<file path="src/rtl/risc_pkg.sv">
// Shared constants and loader state encoding for the instruction-memory loader.
// IMEM_LOADER_CHECKSUM_EN adds the StCheck state.
package risc_pkg;

  localparam int unsigned XLEN           = 32;
  localparam int unsigned IMEM_DEPTH     = 256;
  localparam int unsigned BYTES_PER_WORD = 4;

`ifdef IMEM_LOADER_CHECKSUM_EN
  typedef enum logic [2:0] {
    StIdle,
    StRecv,
    StWrite,
    StCheck,
    StDone
  } loader_state_e;
`else
  typedef enum logic [2:0] {
    StIdle,
    StRecv,
    StWrite,
    StDone
  } loader_state_e;
`endif

endpackage

</file>
<file path="src/rtl/imem_loader_if.sv">
// Host byte stream, load control and instruction-memory write port of the loader.
// master drives start/len/bytes; slave is the loader itself.
interface imem_loader_if;
  import risc_pkg::*;

  logic            start;
  logic [XLEN-1:0] len;
  logic            byte_valid;
  logic [7:0]      byte_data;
  logic            byte_ready;
  logic            mem_we;
  logic [XLEN-1:0] mem_addr;
  logic [XLEN-1:0] mem_wdata;
  logic            busy;
  logic            cpu_hold;
  logic            done;
  logic            err;

  modport master (
    output start, len, byte_valid, byte_data,
    input  byte_ready, mem_we, mem_addr, mem_wdata, busy, cpu_hold, done, err
  );

  modport slave (
    input  start, len, byte_valid, byte_data,
    output byte_ready, mem_we, mem_addr, mem_wdata, busy, cpu_hold, done, err
  );

endinterface

</file>
<file path="src/rtl/imem_word_assembler.sv">
// Packs bytes little-endian into one instruction word; word_full_o flags the
// cycle in which the final lane is being filled.
module imem_word_assembler
  import risc_pkg::*;
(
  input  logic            clk_i,
  input  logic            rst_i,
  input  logic            clear_i,
  input  logic            push_i,
  input  logic [7:0]      byte_i,
  output logic [XLEN-1:0] word_o,
  output logic            word_full_o
);

  localparam int unsigned LaneW = $clog2(BYTES_PER_WORD);

  logic [LaneW-1:0] lane_q, lane_d;
  logic [XLEN-1:0]  word_q, word_d;

  always_comb begin
    lane_d = lane_q;
    word_d = word_q;
    if (clear_i) begin
      lane_d = '0;
    end else if (push_i) begin
      word_d[{lane_q, 3'b000} +: 8] = byte_i;
      lane_d = lane_q + 1'b1;
    end
  end

  always_ff @(posedge clk_i) begin
    if (rst_i) begin
      lane_q <= '0;
      word_q <= '0;
    end else begin
      lane_q <= lane_d;
      word_q <= word_d;
    end
  end

  assign word_o      = word_q;
  assign word_full_o = push_i && (lane_q == LaneW'(BYTES_PER_WORD - 1));

endmodule

</file>
<file path="src/rtl/imem_loader.sv">
// Loads a host byte stream into instruction memory, holding the core while busy.
// Define IMEM_LOADER_CHECKSUM_EN to require a trailing XOR checksum byte.
module imem_loader
  import risc_pkg::*;
(
  input  logic         clk_i,
  input  logic         rst_i,
  imem_loader_if.slave bus
);

  localparam int unsigned CntW = $clog2(IMEM_DEPTH);

  loader_state_e   state_q, state_d;
  logic [CntW-1:0] last_q, last_d;
  logic [CntW-1:0] word_cnt_q, word_cnt_d;
  logic            err_q, err_d;
  logic            asm_clear, asm_push, asm_full;
  logic [XLEN-1:0] asm_word;
`ifdef IMEM_LOADER_CHECKSUM_EN
  logic [7:0]      csum_q, csum_d;
`endif

  imem_word_assembler u_word_assembler (
    .clk_i       (clk_i),
    .rst_i       (rst_i),
    .clear_i     (asm_clear),
    .push_i      (asm_push),
    .byte_i      (bus.byte_data),
    .word_o      (asm_word),
    .word_full_o (asm_full)
  );

  always_comb begin
    state_d    = state_q;
    last_d     = last_q;
    word_cnt_d = word_cnt_q;
    err_d      = err_q;
    asm_clear  = 1'b0;
    asm_push   = 1'b0;
`ifdef IMEM_LOADER_CHECKSUM_EN
    csum_d     = csum_q;
`endif
    unique case (state_q)
      StIdle: begin
        if (bus.start) begin
          if (bus.len > XLEN'(IMEM_DEPTH)) begin
            err_d = 1'b1;
          end else if (bus.len != '0) begin
            // Store len-1 so the 256-word maximum fits the word counter width.
            last_d     = CntW'(bus.len - XLEN'(1));
            word_cnt_d = '0;
            err_d      = 1'b0;
            asm_clear  = 1'b1;
`ifdef IMEM_LOADER_CHECKSUM_EN
            csum_d     = '0;
`endif
            state_d    = StRecv;
          end
        end
      end
      StRecv: begin
        asm_push = bus.byte_valid;
`ifdef IMEM_LOADER_CHECKSUM_EN
        if (bus.byte_valid) csum_d = csum_q ^ bus.byte_data;
`endif
        if (asm_full) state_d = StWrite;
      end
      StWrite: begin
        if (word_cnt_q == last_q) begin
`ifdef IMEM_LOADER_CHECKSUM_EN
          state_d = StCheck;
`else
          state_d = StDone;
`endif
        end else begin
          word_cnt_d = word_cnt_q + 1'b1;
          asm_clear  = 1'b1;
          state_d    = StRecv;
        end
      end
`ifdef IMEM_LOADER_CHECKSUM_EN
      StCheck: begin
        if (bus.byte_valid) begin
          if (bus.byte_data != csum_q) err_d = 1'b1;
          state_d = StDone;
        end
      end
`endif
      StDone:  state_d = StIdle;
      default: state_d = StIdle;
    endcase
  end

  always_ff @(posedge clk_i) begin
    if (rst_i) begin
      state_q    <= StIdle;
      last_q     <= '0;
      word_cnt_q <= '0;
      err_q      <= 1'b0;
`ifdef IMEM_LOADER_CHECKSUM_EN
      csum_q     <= '0;
`endif
    end else begin
      state_q    <= state_d;
      last_q     <= last_d;
      word_cnt_q <= word_cnt_d;
      err_q      <= err_d;
`ifdef IMEM_LOADER_CHECKSUM_EN
      csum_q     <= csum_d;
`endif
    end
  end

  // All outputs decode from flops only; byte_valid never reaches byte_ready.
`ifdef IMEM_LOADER_CHECKSUM_EN
  assign bus.byte_ready = (state_q == StRecv) || (state_q == StCheck);
`else
  assign bus.byte_ready = (state_q == StRecv);
`endif
  assign bus.mem_we    = (state_q == StWrite);
  assign bus.mem_addr  = XLEN'(word_cnt_q);
  assign bus.mem_wdata = asm_word;
  assign bus.busy      = (state_q != StIdle);
  assign bus.cpu_hold  = (state_q != StIdle);
  assign bus.done      = (state_q == StDone);
  assign bus.err       = err_q;

endmodule
</file>
<file path="src/flat_wrapper.sv">
// flat-port wrapper written by rule: the top's interface ports become plain ports
module imem_loader_flat import risc_pkg::*;
  (clk_i, rst_i, bus_start, bus_len, bus_byte_valid, bus_byte_data, bus_byte_ready, bus_mem_we, bus_mem_addr, bus_mem_wdata, bus_busy, bus_cpu_hold, bus_done, bus_err);
  imem_loader_if bus_i ();
  input  logic clk_i;
  input  logic rst_i;
  input wire logic [$bits(bus_i.start)-1:0] bus_start;
  input wire logic [$bits(bus_i.len)-1:0] bus_len;
  input wire logic [$bits(bus_i.byte_valid)-1:0] bus_byte_valid;
  input wire logic [$bits(bus_i.byte_data)-1:0] bus_byte_data;
  output wire logic [$bits(bus_i.byte_ready)-1:0] bus_byte_ready;
  output wire logic [$bits(bus_i.mem_we)-1:0] bus_mem_we;
  output wire logic [$bits(bus_i.mem_addr)-1:0] bus_mem_addr;
  output wire logic [$bits(bus_i.mem_wdata)-1:0] bus_mem_wdata;
  output wire logic [$bits(bus_i.busy)-1:0] bus_busy;
  output wire logic [$bits(bus_i.cpu_hold)-1:0] bus_cpu_hold;
  output wire logic [$bits(bus_i.done)-1:0] bus_done;
  output wire logic [$bits(bus_i.err)-1:0] bus_err;
  assign bus_i.start = bus_start;
  assign bus_i.len = bus_len;
  assign bus_i.byte_valid = bus_byte_valid;
  assign bus_i.byte_data = bus_byte_data;
  assign bus_byte_ready = bus_i.byte_ready;
  assign bus_mem_we = bus_i.mem_we;
  assign bus_mem_addr = bus_i.mem_addr;
  assign bus_mem_wdata = bus_i.mem_wdata;
  assign bus_busy = bus_i.busy;
  assign bus_cpu_hold = bus_i.cpu_hold;
  assign bus_done = bus_i.done;
  assign bus_err = bus_i.err;
  imem_loader u_core (.clk_i(clk_i), .rst_i(rst_i), .bus(bus_i));
endmodule
</file>
<file path="config.mk">
export PLATFORM = asap7
export DESIGN_NAME = imem_loader_flat
export DESIGN_NICKNAME = d
export VERILOG_FILES = /design/src/rtl/risc_pkg.sv /design/src/rtl/imem_loader_if.sv /design/src/rtl/imem_word_assembler.sv /design/src/rtl/imem_loader.sv /design/src/flat_wrapper.sv
export SDC_FILE = /design/constraint.sdc
export NUM_CORES = 1
export LEC_CHECK = 0
export BUFFER_PORTS_ARGS = -buffer_cell BUFx2_ASAP7_75t_R
export CELL_PAD_IN_SITES_DETAIL_PLACEMENT = 0
export CELL_PAD_IN_SITES_GLOBAL_PLACEMENT = 1
export CORE_MARGIN = 1
export CORE_UTILIZATION = 38
export CORNER = BC
export DETAILED_ROUTE_END_ITERATION = 10
export MAX_ROUTING_LAYER = M5
export PLACE_DENSITY_LB_ADDON = 0.1
export REMOVE_ABC_BUFFERS = 1
export SYNTH_ARGS = -nofsm -noshare
export SYNTH_HDL_FRONTEND = slang
export SYNTH_SLANG_ARGS = --single-unit
</file>
<file path="constraint.sdc">
# times in ps, capacitances in fF
create_clock -name clk_i -period 410 [get_ports clk_i]
set_input_delay 20.5 -clock clk_i [delete_from_list [all_inputs] [get_ports clk_i]]
set_output_delay 20.5 -clock clk_i [all_outputs]
set_load 5 [all_outputs]
</file>
==> flow_summary.json, run 1 <==
{
  "result_of_the_run": "finished, final reports clean",
  "floorplan.die.width_um": 12.4,
  "hold_class": "in2reg",
  "hold_violations": 0,
  "worst_slew_margin_relative_to_its_limit_pct": 48.6,
  "post-route-util_pct": 46.4,
  "design.final.nets": 459,
  "drt_first_pass_iters": 4,
  "share_seq_of_total_power_pct": 52.8,
  "antennaDiodeCount": 0,
  "path_cells": "INVx1 -> NAND2x1 -> INVx1 -> BUFx2",
  "initial_core_utilization_pct": 38.5,
  "critical_path.slowest_cell": "DFFHQNx1",
  "net-switching-power_uw": 90.7,
  "cts_tree": "done",
  "ant_nets": 0,
  "worst_setup_path_start_kind": "flop",
  "layout-drive-gt1-share_pct": 42.8,
  "core_region_area_um2": 106,
  "ctsRootBufferMaster": "BUFx2",
  "detail_route.wirelength_um": 821,
  "worst_slack_ps": 191,
  "clock_sink_count": 53,
  "yosys.cell_count.top_type": "DFFHQNx1",
  "first_iter_violations": 86,
  "multiInputGateArea_um2": 19.8,
  "cp_slowest_stage_delay_ps": 62,
  "m2Wirelength_um": 351,
  "tightest_slew_ps": 164,
  "layout-area-overhead-vs-synth_pct": 20.6,
  "synth_top_area_cell": "DFFHQNx1",
  "clock.fmax_ghz": 4.56,
  "postSynthCellCount": 328,
  "cts.reportedPaths.clkPinSlew_ps": 37,
  "max-clock-path-buffers": 2,
  "gp_congestion": 0.538,
  "timing.final.crit_period_ps": 219,
  "dp_slack_ps": 177,
  "clock_skew_ps": 5.53,
  "synth.ff_latch_count": 53,
  "route.m4.wl_um": 53,
  "cellLeakagePower_uw": 0.0308,
  "synth.lib_cells_used.distinct": 32,
  "timing.critical_path.fanout_max": 8,
  "leading_cell_types_by_total_area_after_synthesis": "DFFHQNx1, OA211x2, NAND2x1, BUFx2, XNOR2x2",
  "remaining_drc_errors": 0,
  "cp_data_arrival_time_ps": 199,
  "cts_resized": 0,
  "finalSetupTns_ps": 0,
  "gr-total-overflow": 0,
  "insertion_delay_of_the_later_clocked_pin_in_the_worst_skew_pair_ps": 45,
  "post-dp-hpwl_um": 635,
  "critical_path_class": "reg2out",
  "dpl-instance-area_um2": 47.2,
  "fin_crit_sh_pct": 53.5,
  "m3_length_um": 352,
  "synth.top_cells.by_count": "DFFHQNx1, INVx1, NAND2x1, OA211x2, BUFx2",
  "asyncSetResetFlopFracSynth_pct": 0,
  "placement_rows": 38,
  "comb_power_share_pct": 9.8,
  "fraction_of_post_synthesis_cell_area_in_the_top_cell_type_by_area_pct": 38.0,
  "ir_worst_vdd_v": 0.00344,
  "placement.io_buffers": 89,
  "synth.avg_cell_area_um2": 0.124,
  "via_count_of_the_first_global_routing_pass": 2991,
  "critPathCaptureType": "output pin",
  "pwr-share-clk_pct": 37.4,
  "fin_area_um2": 49.1,
  "floorplan.die_area_um2": 153,
  "placedCellCount": 474,
  "cts_max_level": 2,
  "critical_path.most_common_cell": "INVx1",
  "grt_pass1_wl_mm": 1.32,
  "synth_sequential_area_ratio_pct": 38.0,
  "cellPowerDensity_nw_per_um2": 7480,
  "grt_setup_unrepaired": "false",
  "postSynth.topFlopCell": "DFFHQNx1",
  "power.share.switching_pct": 24.7,
  "nFillCells": 588,
  "ys.warnings.count": 1,
  "cts_made_buffers": 5,
  "grt_overall_usage_pct": 8.53,
  "drt-vias-per-instance": 6.03,
  "grt_max_degree": 42,
  "detailed_route_wire_length_per_cell_um": 1.67,
  "setup_violations": 0,
  "chipHeight_um": 12.4,
  "io_pins": 114,
  "drv.max_cap_violation_count": 0,
  "report.final.slew_viol_count": 0,
  "syn-cell-area_um2": 40.7,
  "cellInternalPower_uw": 277,
  "critical_path_data_required_time_ps": 390,
  "dr_total_vias": 2965,
  "finish.cell_count_without_fillers": 492,
  "seq_area_um2": 15.5
}
[path summary, 6_finish.rpt]
path	startpoint	end	slack, ps	depth (start not counted)
worst max register to register	u_core.u_word_assembler.lane_q[1]	u_core.u_word_assembler.word_o[0]	198	4
worst min register to register	u_core.word_cnt_q[7]	u_core.word_cnt_q[7]	40	1
worst max-delay path	u_core.state_q[1]	bus_mem_we	191	4
worst min-delay path	rst_i	u_core.word_cnt_q[6]	2	3
[cells by family after synthesis]
group	count (synthesis)	synth area share (%)
buffers and inverters	92	13.3
AOI/OAI and AO/OA	75	20.2
DFF	53	38.0
xor gates and xnor gates	15	5.94
other	1	0.107
and+or+nand+nor	92	22.5
[layer usage]
metal	part of all wire [%]	GRT usage (%)	vias up
M7	0	-	-
M6	0	-	0
M5	7.7	3.20	0
M4	6.5	2.20	68
M3	43	12.1	159
M2	43	14.8	1510
M1	-	-	1228
[cell type report]
cell class / instances / area share [%]
flip-flops and latches: 53 / 31.5
inverters: 50 / 4.46
tie cells: 24 / 2.14
multi-input cells: 182 / 40.4
repair buffers: 99 / 14.7
well taps: 76 / 4.51
clock buffers: 7 / 2.11
clock inverters: 1 / 0.238
[stage by stage]
stage               power (µW)  hold slack (ps)
finish                     367             2.45
global route               376            0.850
CTS                        370             1.92
detailed placement         235             39.1
global placement           235             38.8
floorplan                  220             15.2
[critical path: cells and delay by family (launching register included)]
family	cells	cell delay, ps
buf+inv	3	71
flops	1	62
simple gates	1	22
[power groups by stage]
stage	sequential, µW	clock [µW]	combinational, µW
floorplan	202	0	18.0
finish	194	137	35.9
CTS	194	140	35.9
global placement	202	0	33.7
detailed placement	202	0	33.8
global route	194	144	37.6
[placed cells by master (no fill, tap or decap), types with 2 or more instances in the layout]
| master | Yosys | routed |
|---|---|---|
| AND3x1 | 5 | 5 |
| NOR2x1 | 6 | 6 |
| TIELOx1 | 1 | 24 |
| OA21x2 | 3 | 3 |
| BUFx2 | 39 | 104 |
| NAND2x1 | 40 | 40 |
| AND2x2 | 2 | 2 |
| OR3x4 | 2 | 2 |
| AOI21x1 | 6 | 6 |
| DFFHQNx1 | 53 | 53 |
| OR3x1 | 5 | 5 |
| OAI21x1 | 7 | 7 |
| AND4x1 | 3 | 3 |
| OR2x2 | 2 | 2 |
| OA211x2 | 40 | 40 |
| OR5x1 | 7 | 7 |
| XNOR2x2 | 14 | 14 |
| AO21x1 | 17 | 17 |
| INVx1 | 50 | 50 |
| OR4x1 | 13 | 13 |
[repair_timing]
| item | CTS | global route |
|---|---|---|
| setup buffers | 0 | 0 |
| hold buffers | 10 | 0 |
| hold endpoints to repair | 37 | 0 |
[state kept, by name (all words and copies together) (netlist names)]
| name | flops |
|---|---|
| u_core.u_word_assembler.lane_q | 2 |
| u_core.word_cnt_q | 8 |
| u_core.u_word_assembler.word_o | 32 |
| u_core.last_q | 8 |
| u_core.state_q | 2 |
| u_core.bus.err | 1 |
Note: power is estimated with default switching activity, not from simulation.
==> run 2: changes to the inputs <==
--- a/config.mk
+++ b/config.mk
@@ -5,11 +5,12 @@
 export SDC_FILE = /design/constraint.sdc
 export NUM_CORES = 1
 export LEC_CHECK = 0
+export ABC_AREA = 1
 export BUFFER_PORTS_ARGS = -buffer_cell BUFx2_ASAP7_75t_R
 export CELL_PAD_IN_SITES_DETAIL_PLACEMENT = 0
 export CELL_PAD_IN_SITES_GLOBAL_PLACEMENT = 1
 export CORE_MARGIN = 1
-export CORE_UTILIZATION = 38
+export CORE_UTILIZATION = 36
 export CORNER = BC
 export DETAILED_ROUTE_END_ITERATION = 10
 export MAX_ROUTING_LAYER = M5
==> constraint.sdc (replaced) <==
# times in ps, capacitances in fF
create_clock -name clk_i -period 190 [get_ports clk_i]
set_input_delay 9.5 -clock clk_i [delete_from_list [all_inputs] [get_ports clk_i]]
set_output_delay 9.5 -clock clk_i [all_outputs]
set_load 5 [all_outputs]
==> flow_summary.json, run 2 <==
{
  "cp_data_arrival_time_ps": 173,
  "asyncSetResetFlopFracSynth_pct": 0,
  "gr-total-overflow": 0,
  "synth_top_area_cell": "DFFHQNx1",
  "post-dp-hpwl_um": 728,
  "hold_path_startpoint": "bus_len[4]",
  "tightest_slew_ps": 70.3,
  "first_iter_violations": 55,
  "report.final.slew_viol_count": 0,
  "synth.avg_cell_area_um2": 0.120,
  "postSynth.topFlopCell": "DFFHQNx1",
  "net-switching-power_uw": 210,
  "path_cells": "INVx1 -> NOR2x1 -> BUFx3 -> BUFx2",
  "reg2reg_depth": 8,
  "synth.top_cells.by_count": "INVx1, NAND2x1, DFFHQNx1",
  "critical_path_class": "reg2out",
  "m3_length_um": 377,
  "m2Wirelength_um": 420,
  "via_count_of_the_first_global_routing_pass": 3365,
  "cts_max_level": 2,
  "design.final.nets": 556,
  "clock.fmax_ghz": 5.47,
  "placement_rows": 41,
  "detail_route.wirelength_um": 912,
  "layout-area-overhead-vs-synth_pct": 24.1,
  "hold_path_end": "u_core.last_q[4]",
  "postSynthCellCount": 390,
  "placement.io_buffers": 89,
  "comb_power_share_pct": 13.2,
  "cts_made_buffers": 5,
  "cellLeakagePower_uw": 0.0374,
  "layout.cells.most_common": "BUFx2",
  "worst_slew_margin_relative_to_its_limit_pct": 78.0,
  "fraction_of_post_synthesis_cell_area_in_the_top_cell_type_by_area_pct": 33.0,
  "insertion_delay_of_the_later_clocked_pin_in_the_worst_skew_pair_ps": 45,
  "drt-vias-per-instance": 5.62,
  "ir_worst_vdd_v": 0.00461,
  "yosys.cell_count.top_type": "INVx1",
  "layout-drive-gt1-share_pct": 41.3,
  "ctsRootBufferMaster": "BUFx4",
  "setup_violations": 0,
  "ys.warnings.count": 1,
  "remaining_drc_errors": 0,
  "result_of_the_run": "finished, final reports clean",
  "critical_path.slowest_cell": "DFFHQNx1",
  "core_region_area_um2": 126,
  "synth_sequential_area_ratio_pct": 33.0,
  "holdPathStages": 4,
  "cellInternalPower_uw": 542,
  "synth.ff_latch_count": 53,
  "dp_slack_ps": 11.2,
  "dr_total_vias": 3341,
  "grt_pass1_wl_mm": 1.53,
  "cts_resized": 0,
  "critPathCaptureType": "output pin",
  "post-route-util_pct": 46.3,
  "hold_violations": 0,
  "cellPowerDensity_nw_per_um2": 12900,
  "drv.max_cap_violation_count": 0,
  "worst_slack_ps": 7.04,
  "grt_max_degree": 36,
  "initial_core_utilization_pct": 37.3,
  "most_used_cells_in_the_layout_excluding_fill_and_tap_cells": "BUFx2, INVx1, NAND2x1, DFFHQNx1, NOR2x1",
  "worst_setup_path_start_kind": "flop",
  "io_pins": 114,
  "cp_slowest_stage_delay_ps": 53,
  "leading_cell_types_by_total_area_after_synthesis": "DFFHQNx1, NAND2x1, OA211x2, NOR2x1, BUFx2",
  "timing.final.crit_period_ps": 183,
  "syn-cell-area_um2": 46.8,
  "critical_path_data_required_time_ps": 181,
  "clock_skew_ps": 2.92,
  "grt_overall_usage_pct": 8.48,
  "antennaDiodeCount": 0,
  "floorplan.die.width_um": 13.4,
  "chipHeight_um": 13.4,
  "pwr-share-clk_pct": 31.2,
  "max-clock-path-buffers": 2,
  "drt_first_pass_iters": 2,
  "reg2reg_to": "u_core.word_cnt_q[4]",
  "cts.reportedPaths.clkPinSlew_ps": 22,
  "fin_crit_sh_pct": 96.3,
  "synth.lib_cells_used.distinct": 29,
  "postCtsSetupBuffers": 0,
  "gp_congestion": 0.565,
  "ant_nets": 0,
  "route.m4.wl_um": 73,
  "clock_sink_count": 53,
  "detailed_route_wire_length_per_cell_um": 1.53,
  "worstReg2RegStart": "u_core.last_q[3]",
  "power.share.switching_pct": 27.9,
  "timing.critical_path.fanout_max": 6,
  "largest_reg_flops": 32,
  "regToRegSetupSlack_ps": 9,
  "floorplan.die_area_um2": 180,
  "hold_class": "in2reg",
  "share_seq_of_total_power_pct": 55.6,
  "grt_setup_unrepaired": "false",
  "cts_tree": "done"
}
[run 2: cell types whose count changed after synthesis, sizes merged, moves of 11 or more]
cell	delta
OAI21	+14
XOR2	+13
NOR2	+32
NAND2	+20
OR4	-14
XNOR2	-11
INV	+17
AO21	-14
AOI21	+14
[run 2: layout make-up]
cell class,count,area (µm²)
clock inverter,2,0.219
inverter,67,3.06
clock buffer,6,0.627
fill,716,67.4
tap,82,2.39
sequential,53,15.5
multi-input combinational,226,24.9
tie,24,1.05
timing repair buffer,135,10.4
[run 2: cell families (layout without fill, tap and decap cells)]
family / after synthesis / count (layout) / share of synthesized area [%]
buffers and inverters: 110 / 210 / 13.7
other: 1 / 24 / 0.0934
XOR/XNOR: 17 / 17 / 5.82
AO/OA/AOI/OAI: 80 / 80 / 20.0
AND/OR/NAND/NOR: 129 / 129 / 27.4
flip-flops: 53 / 53 / 33.0
[run 2: per-stage QoR]
step / total power, µW / area, µm² / hold WS [ps] / setup TNS (ps) / cells
after floorplan: 485 / 44.5 / 4.23 / -372 / 370
after global placement: 523 / 55.5 / 35.6 / 0 / 563
after detailed placement: 524 / 55.5 / 35.6 / 0 / 563
after CTS: 757 / 58.1 / 0.0700 / 0 / 595
after global routing: 771 / 58.1 / 1.13 / 0 / 595
final: 752 / 58.1 / 1.16 / 0 / 595
[run 2: power by group through the flow]
| stage | combinational (µW) | clock [µW] | sequential, µW |
|---|---|---|---|
| final | 99.0 | 235 | 418 |
| after global routing | 104 | 249 | 418 |
| after CTS | 99.2 | 240 | 418 |
| after detailed placement | 88.4 | 0 | 435 |
| after global placement | 88.1 | 0 | 435 |
| after floorplan | 50.2 | 0 | 435 |
[run 2: critical path: cells and delay by family (launching register included)]
kind | cells | cell delay [ps]
flip-flops | 1 | 53
buffers and inverters | 3 | 59
AND/OR/NAND/NOR | 1 | 16
[run 2: what timing repair did]
item / CTS / global route
endpoints found under the setup margin: 0 / 0
hold buffers: 24 / 0
hold endpoints to repair: 49 / 0
[run 2: worst max path at each step]
stage | from | end | depth (start not counted)
detailed placement | u_core.state_q[0] | u_core.u_word_assembler.word_o[24] | 5
global route | u_core.state_q[0] | bus_mem_we | 4
floorplan | u_core.state_q[0] | u_core.word_cnt_q[0] | 7
CTS | u_core.state_q[0] | bus_mem_we | 4
global placement | u_core.state_q[0] | u_core.u_word_assembler.word_o[12] | 5
finish | u_core.state_q[0] | bus_mem_we | 4
[run 2: per-layer routing]
layer  share of wire (%)  vias to the layer above  global-route usage, %
M1                     -                     1425                      -
M2                    46                     1692                   15.9
M3                    41                      176                   11.3
M4                   8.0                       48                   2.52
M5                   4.6                        0                   2.40
M6                     0                        0                      -
M7                     0                        -                      -
==> run 3: changes to the inputs <==
--- a/config.mk
+++ b/config.mk
@@ -5,12 +5,11 @@
 export SDC_FILE = /design/constraint.sdc
 export NUM_CORES = 1
 export LEC_CHECK = 0
-export ABC_AREA = 1
 export BUFFER_PORTS_ARGS = -buffer_cell BUFx2_ASAP7_75t_R
 export CELL_PAD_IN_SITES_DETAIL_PLACEMENT = 0
 export CELL_PAD_IN_SITES_GLOBAL_PLACEMENT = 1
 export CORE_MARGIN = 1
-export CORE_UTILIZATION = 36
+export CORE_UTILIZATION = 35
 export CORNER = BC
 export DETAILED_ROUTE_END_ITERATION = 10
 export MAX_ROUTING_LAYER = M5
==> flow_summary.json, run 3 (synthesis gave the netlist of run 1 again) <==
{
  "nFillCells": 650,
  "cp_slowest_stage_delay_ps": 45,
  "post-dp-hpwl_um": 699,
  "placement_rows": 39,
  "timing.final.crit_period_ps": 185,
  "worst_setup_path_start_kind": "flop",
  "cts_tree": "done",
  "fin_area_um2": 52.9,
  "drv.max_cap_violation_count": 0,
  "placedCellCount": 511,
  "clock_skew_ps": 2.72,
  "hold_class": "in2reg",
  "grt_setup_unrepaired": "true",
  "floorplan.die_area_um2": 163,
  "insertion_delay_of_the_later_clocked_pin_in_the_worst_skew_pair_ps": 44,
  "gr-total-overflow": 0,
  "ant_nets": 0,
  "whs_ps": 1.81,
  "clock_sink_count": 53,
  "remaining_drc_errors": 0,
  "tightest_slew_ps": 63.8,
  "worst_slack_ps": 4.63,
  "detail_route.wirelength_um": 892,
  "antennaDiodeCount": 0,
  "finalSetupTns_ps": 0,
  "dr_total_vias": 3215,
  "ctsRootBufferMaster": "BUFx4",
  "via_count_of_the_first_global_routing_pass": 3194,
  "result_of_the_run": "finished, final reports clean",
  "layout-drive-gt1-share_pct": 49.5,
  "drt_first_pass_iters": 3,
  "critical_path_class": "reg2reg",
  "grt_max_degree": 24,
  "fin_crit_sh_pct": 97.6,
  "floorplan.die.width_um": 12.8,
  "path_buf_inv": 0,
  "ir_worst_vdd_v": 0.00502,
  "grt_pass1_wl_mm": 1.45,
  "placement.io_buffers": 89,
  "first_iter_violations": 59,
  "cellLeakagePower_uw": 0.0361,
  "grt_overall_usage_pct": 8.91,
  "gp_congestion": 0.558,
  "hold_violations": 0,
  "cts_made_buffers": 5,
  "layout.cells.most_common": "BUFx2",
  "cts_max_level": 2,
  "dpl-instance-area_um2": 50.3,
  "cellPowerDensity_nw_per_um2": 13700,
  "design.final.nets": 508,
  "drt-vias-per-instance": 5.92,
  "layout-area-overhead-vs-synth_pct": 30.0,
  "initial_core_utilization_pct": 36.0,
  "critPathCaptureType": "flop",
  "detailed_route_wire_length_per_cell_um": 1.64,
  "timing.critical_path.fanout_max": 8,
  "most_used_cells_in_the_layout_excluding_fill_and_tap_cells": "BUFx2, DFFHQNx1, INVx1, NAND2x1, OA211x2",
  "core_region_area_um2": 113,
  "path_cells": "XNOR2x2 -> AND4x2 -> AOI21x1 -> OA22x2 -> NAND3x2 -> AND3x2",
  "cts.reportedPaths.clkPinSlew_ps": 22,
  "chipHeight_um": 12.8,
  "max-clock-path-buffers": 2,
  "dp_slack_ps": -17.0,
  "setup_violations": 0,
  "worst_slew_margin_relative_to_its_limit_pct": 80.1,
  "report.final.slew_viol_count": 0,
  "critical-path-top-delay-family": "simple AND/OR/NAND/NOR gates",
  "cp_data_arrival_time_ps": 222,
  "critical_path_data_required_time_ps": 227,
  "largest_reg_flops": 32,
  "finish.cell_count_without_fillers": 543,
  "clock.fmax_ghz": 5.39,
  "critical_path.slowest_cell": "DFFHQNx1",
  "io_pins": 114
}
## run 3: cell types whose count changed in the layout (fill, tap and decap cells not counted), sizes merged, moves of 9 or more
cell   delta
AO21     +14
INV      -17
AOI21    -14
OR4      +14
NAND2    -20
XNOR2    +11
BUF      +13
OAI21    -14
NOR2     -32
NAND3     -9
XOR2     -13
## run 3: final timing paths
path         slack, ps  cells after the start              endpoint        startpoint
max                  5                      6  u_core.word_cnt_q[2]  u_core.last_q[1]
min                  2                      4  u_core.word_cnt_q[4]             rst_i
max reg2reg          5                      6  u_core.word_cnt_q[2]  u_core.last_q[1]
min reg2reg         47                      2        u_core.bus.err    u_core.bus.err
## run 3: final cells by class
class	count	area [µm²]	area share, %
timing repair buffer	148	11.4	21.5
sequential	53	15.5	29.2
clock buffer	6	0.583	1.10
tie	24	1.05	1.98
inverter	50	2.20	4.16
multi-input combinational	182	19.8	37.5
tap	78	2.27	4.30
clock inverter	2	0.175	0.330
## run 3: report_power, final
group,switching [µW],internal [µW]
Sequential,0.150,417
Clock,143,77.9
Combinational,50.3,38.6
## run 3: through the flow
stage,util [%],power [µW]
2_1_floorplan,-,474
3_3_place_gp,44.5,514
3_5_place_dp,44.5,515
4_1_cts,46.5,730
5_1_grt,46.8,748
6_report,46.8,727
## run 3: worst register-to-register path, delay by kind of cell (launching register included)
family          cells  stage delay (ps)
simple gates        3               70
compound gates      2               39
xor+xnor            1               24
flops               1               45
## run 3: layer usage
| layer | wire [µm] | up-vias | part of all wire [%] | GRT usage, % |
|---|---|---|---|---|
| M7 | 0 | - | 0 | - |
| M6 | 0 | 0 | 0 | - |
| M5 | 46 | 0 | 5.2 | 2.63 |
| M4 | 67 | 58 | 7.5 | 2.26 |
| M3 | 370 | 166 | 41 | 12.0 |
| M2 | 408 | 1665 | 46 | 16.9 |
| M1 | - | 1326 | - | - |
## run 3: what timing repair did
action                     CTS  global route
hold endpoints to repair    41             0
setup endpoints to repair    1             4
gates cloned                 0             0
pin swaps                    0             2
hold buffers                20             0
resized for setup            2             1
setup buffers                0             4
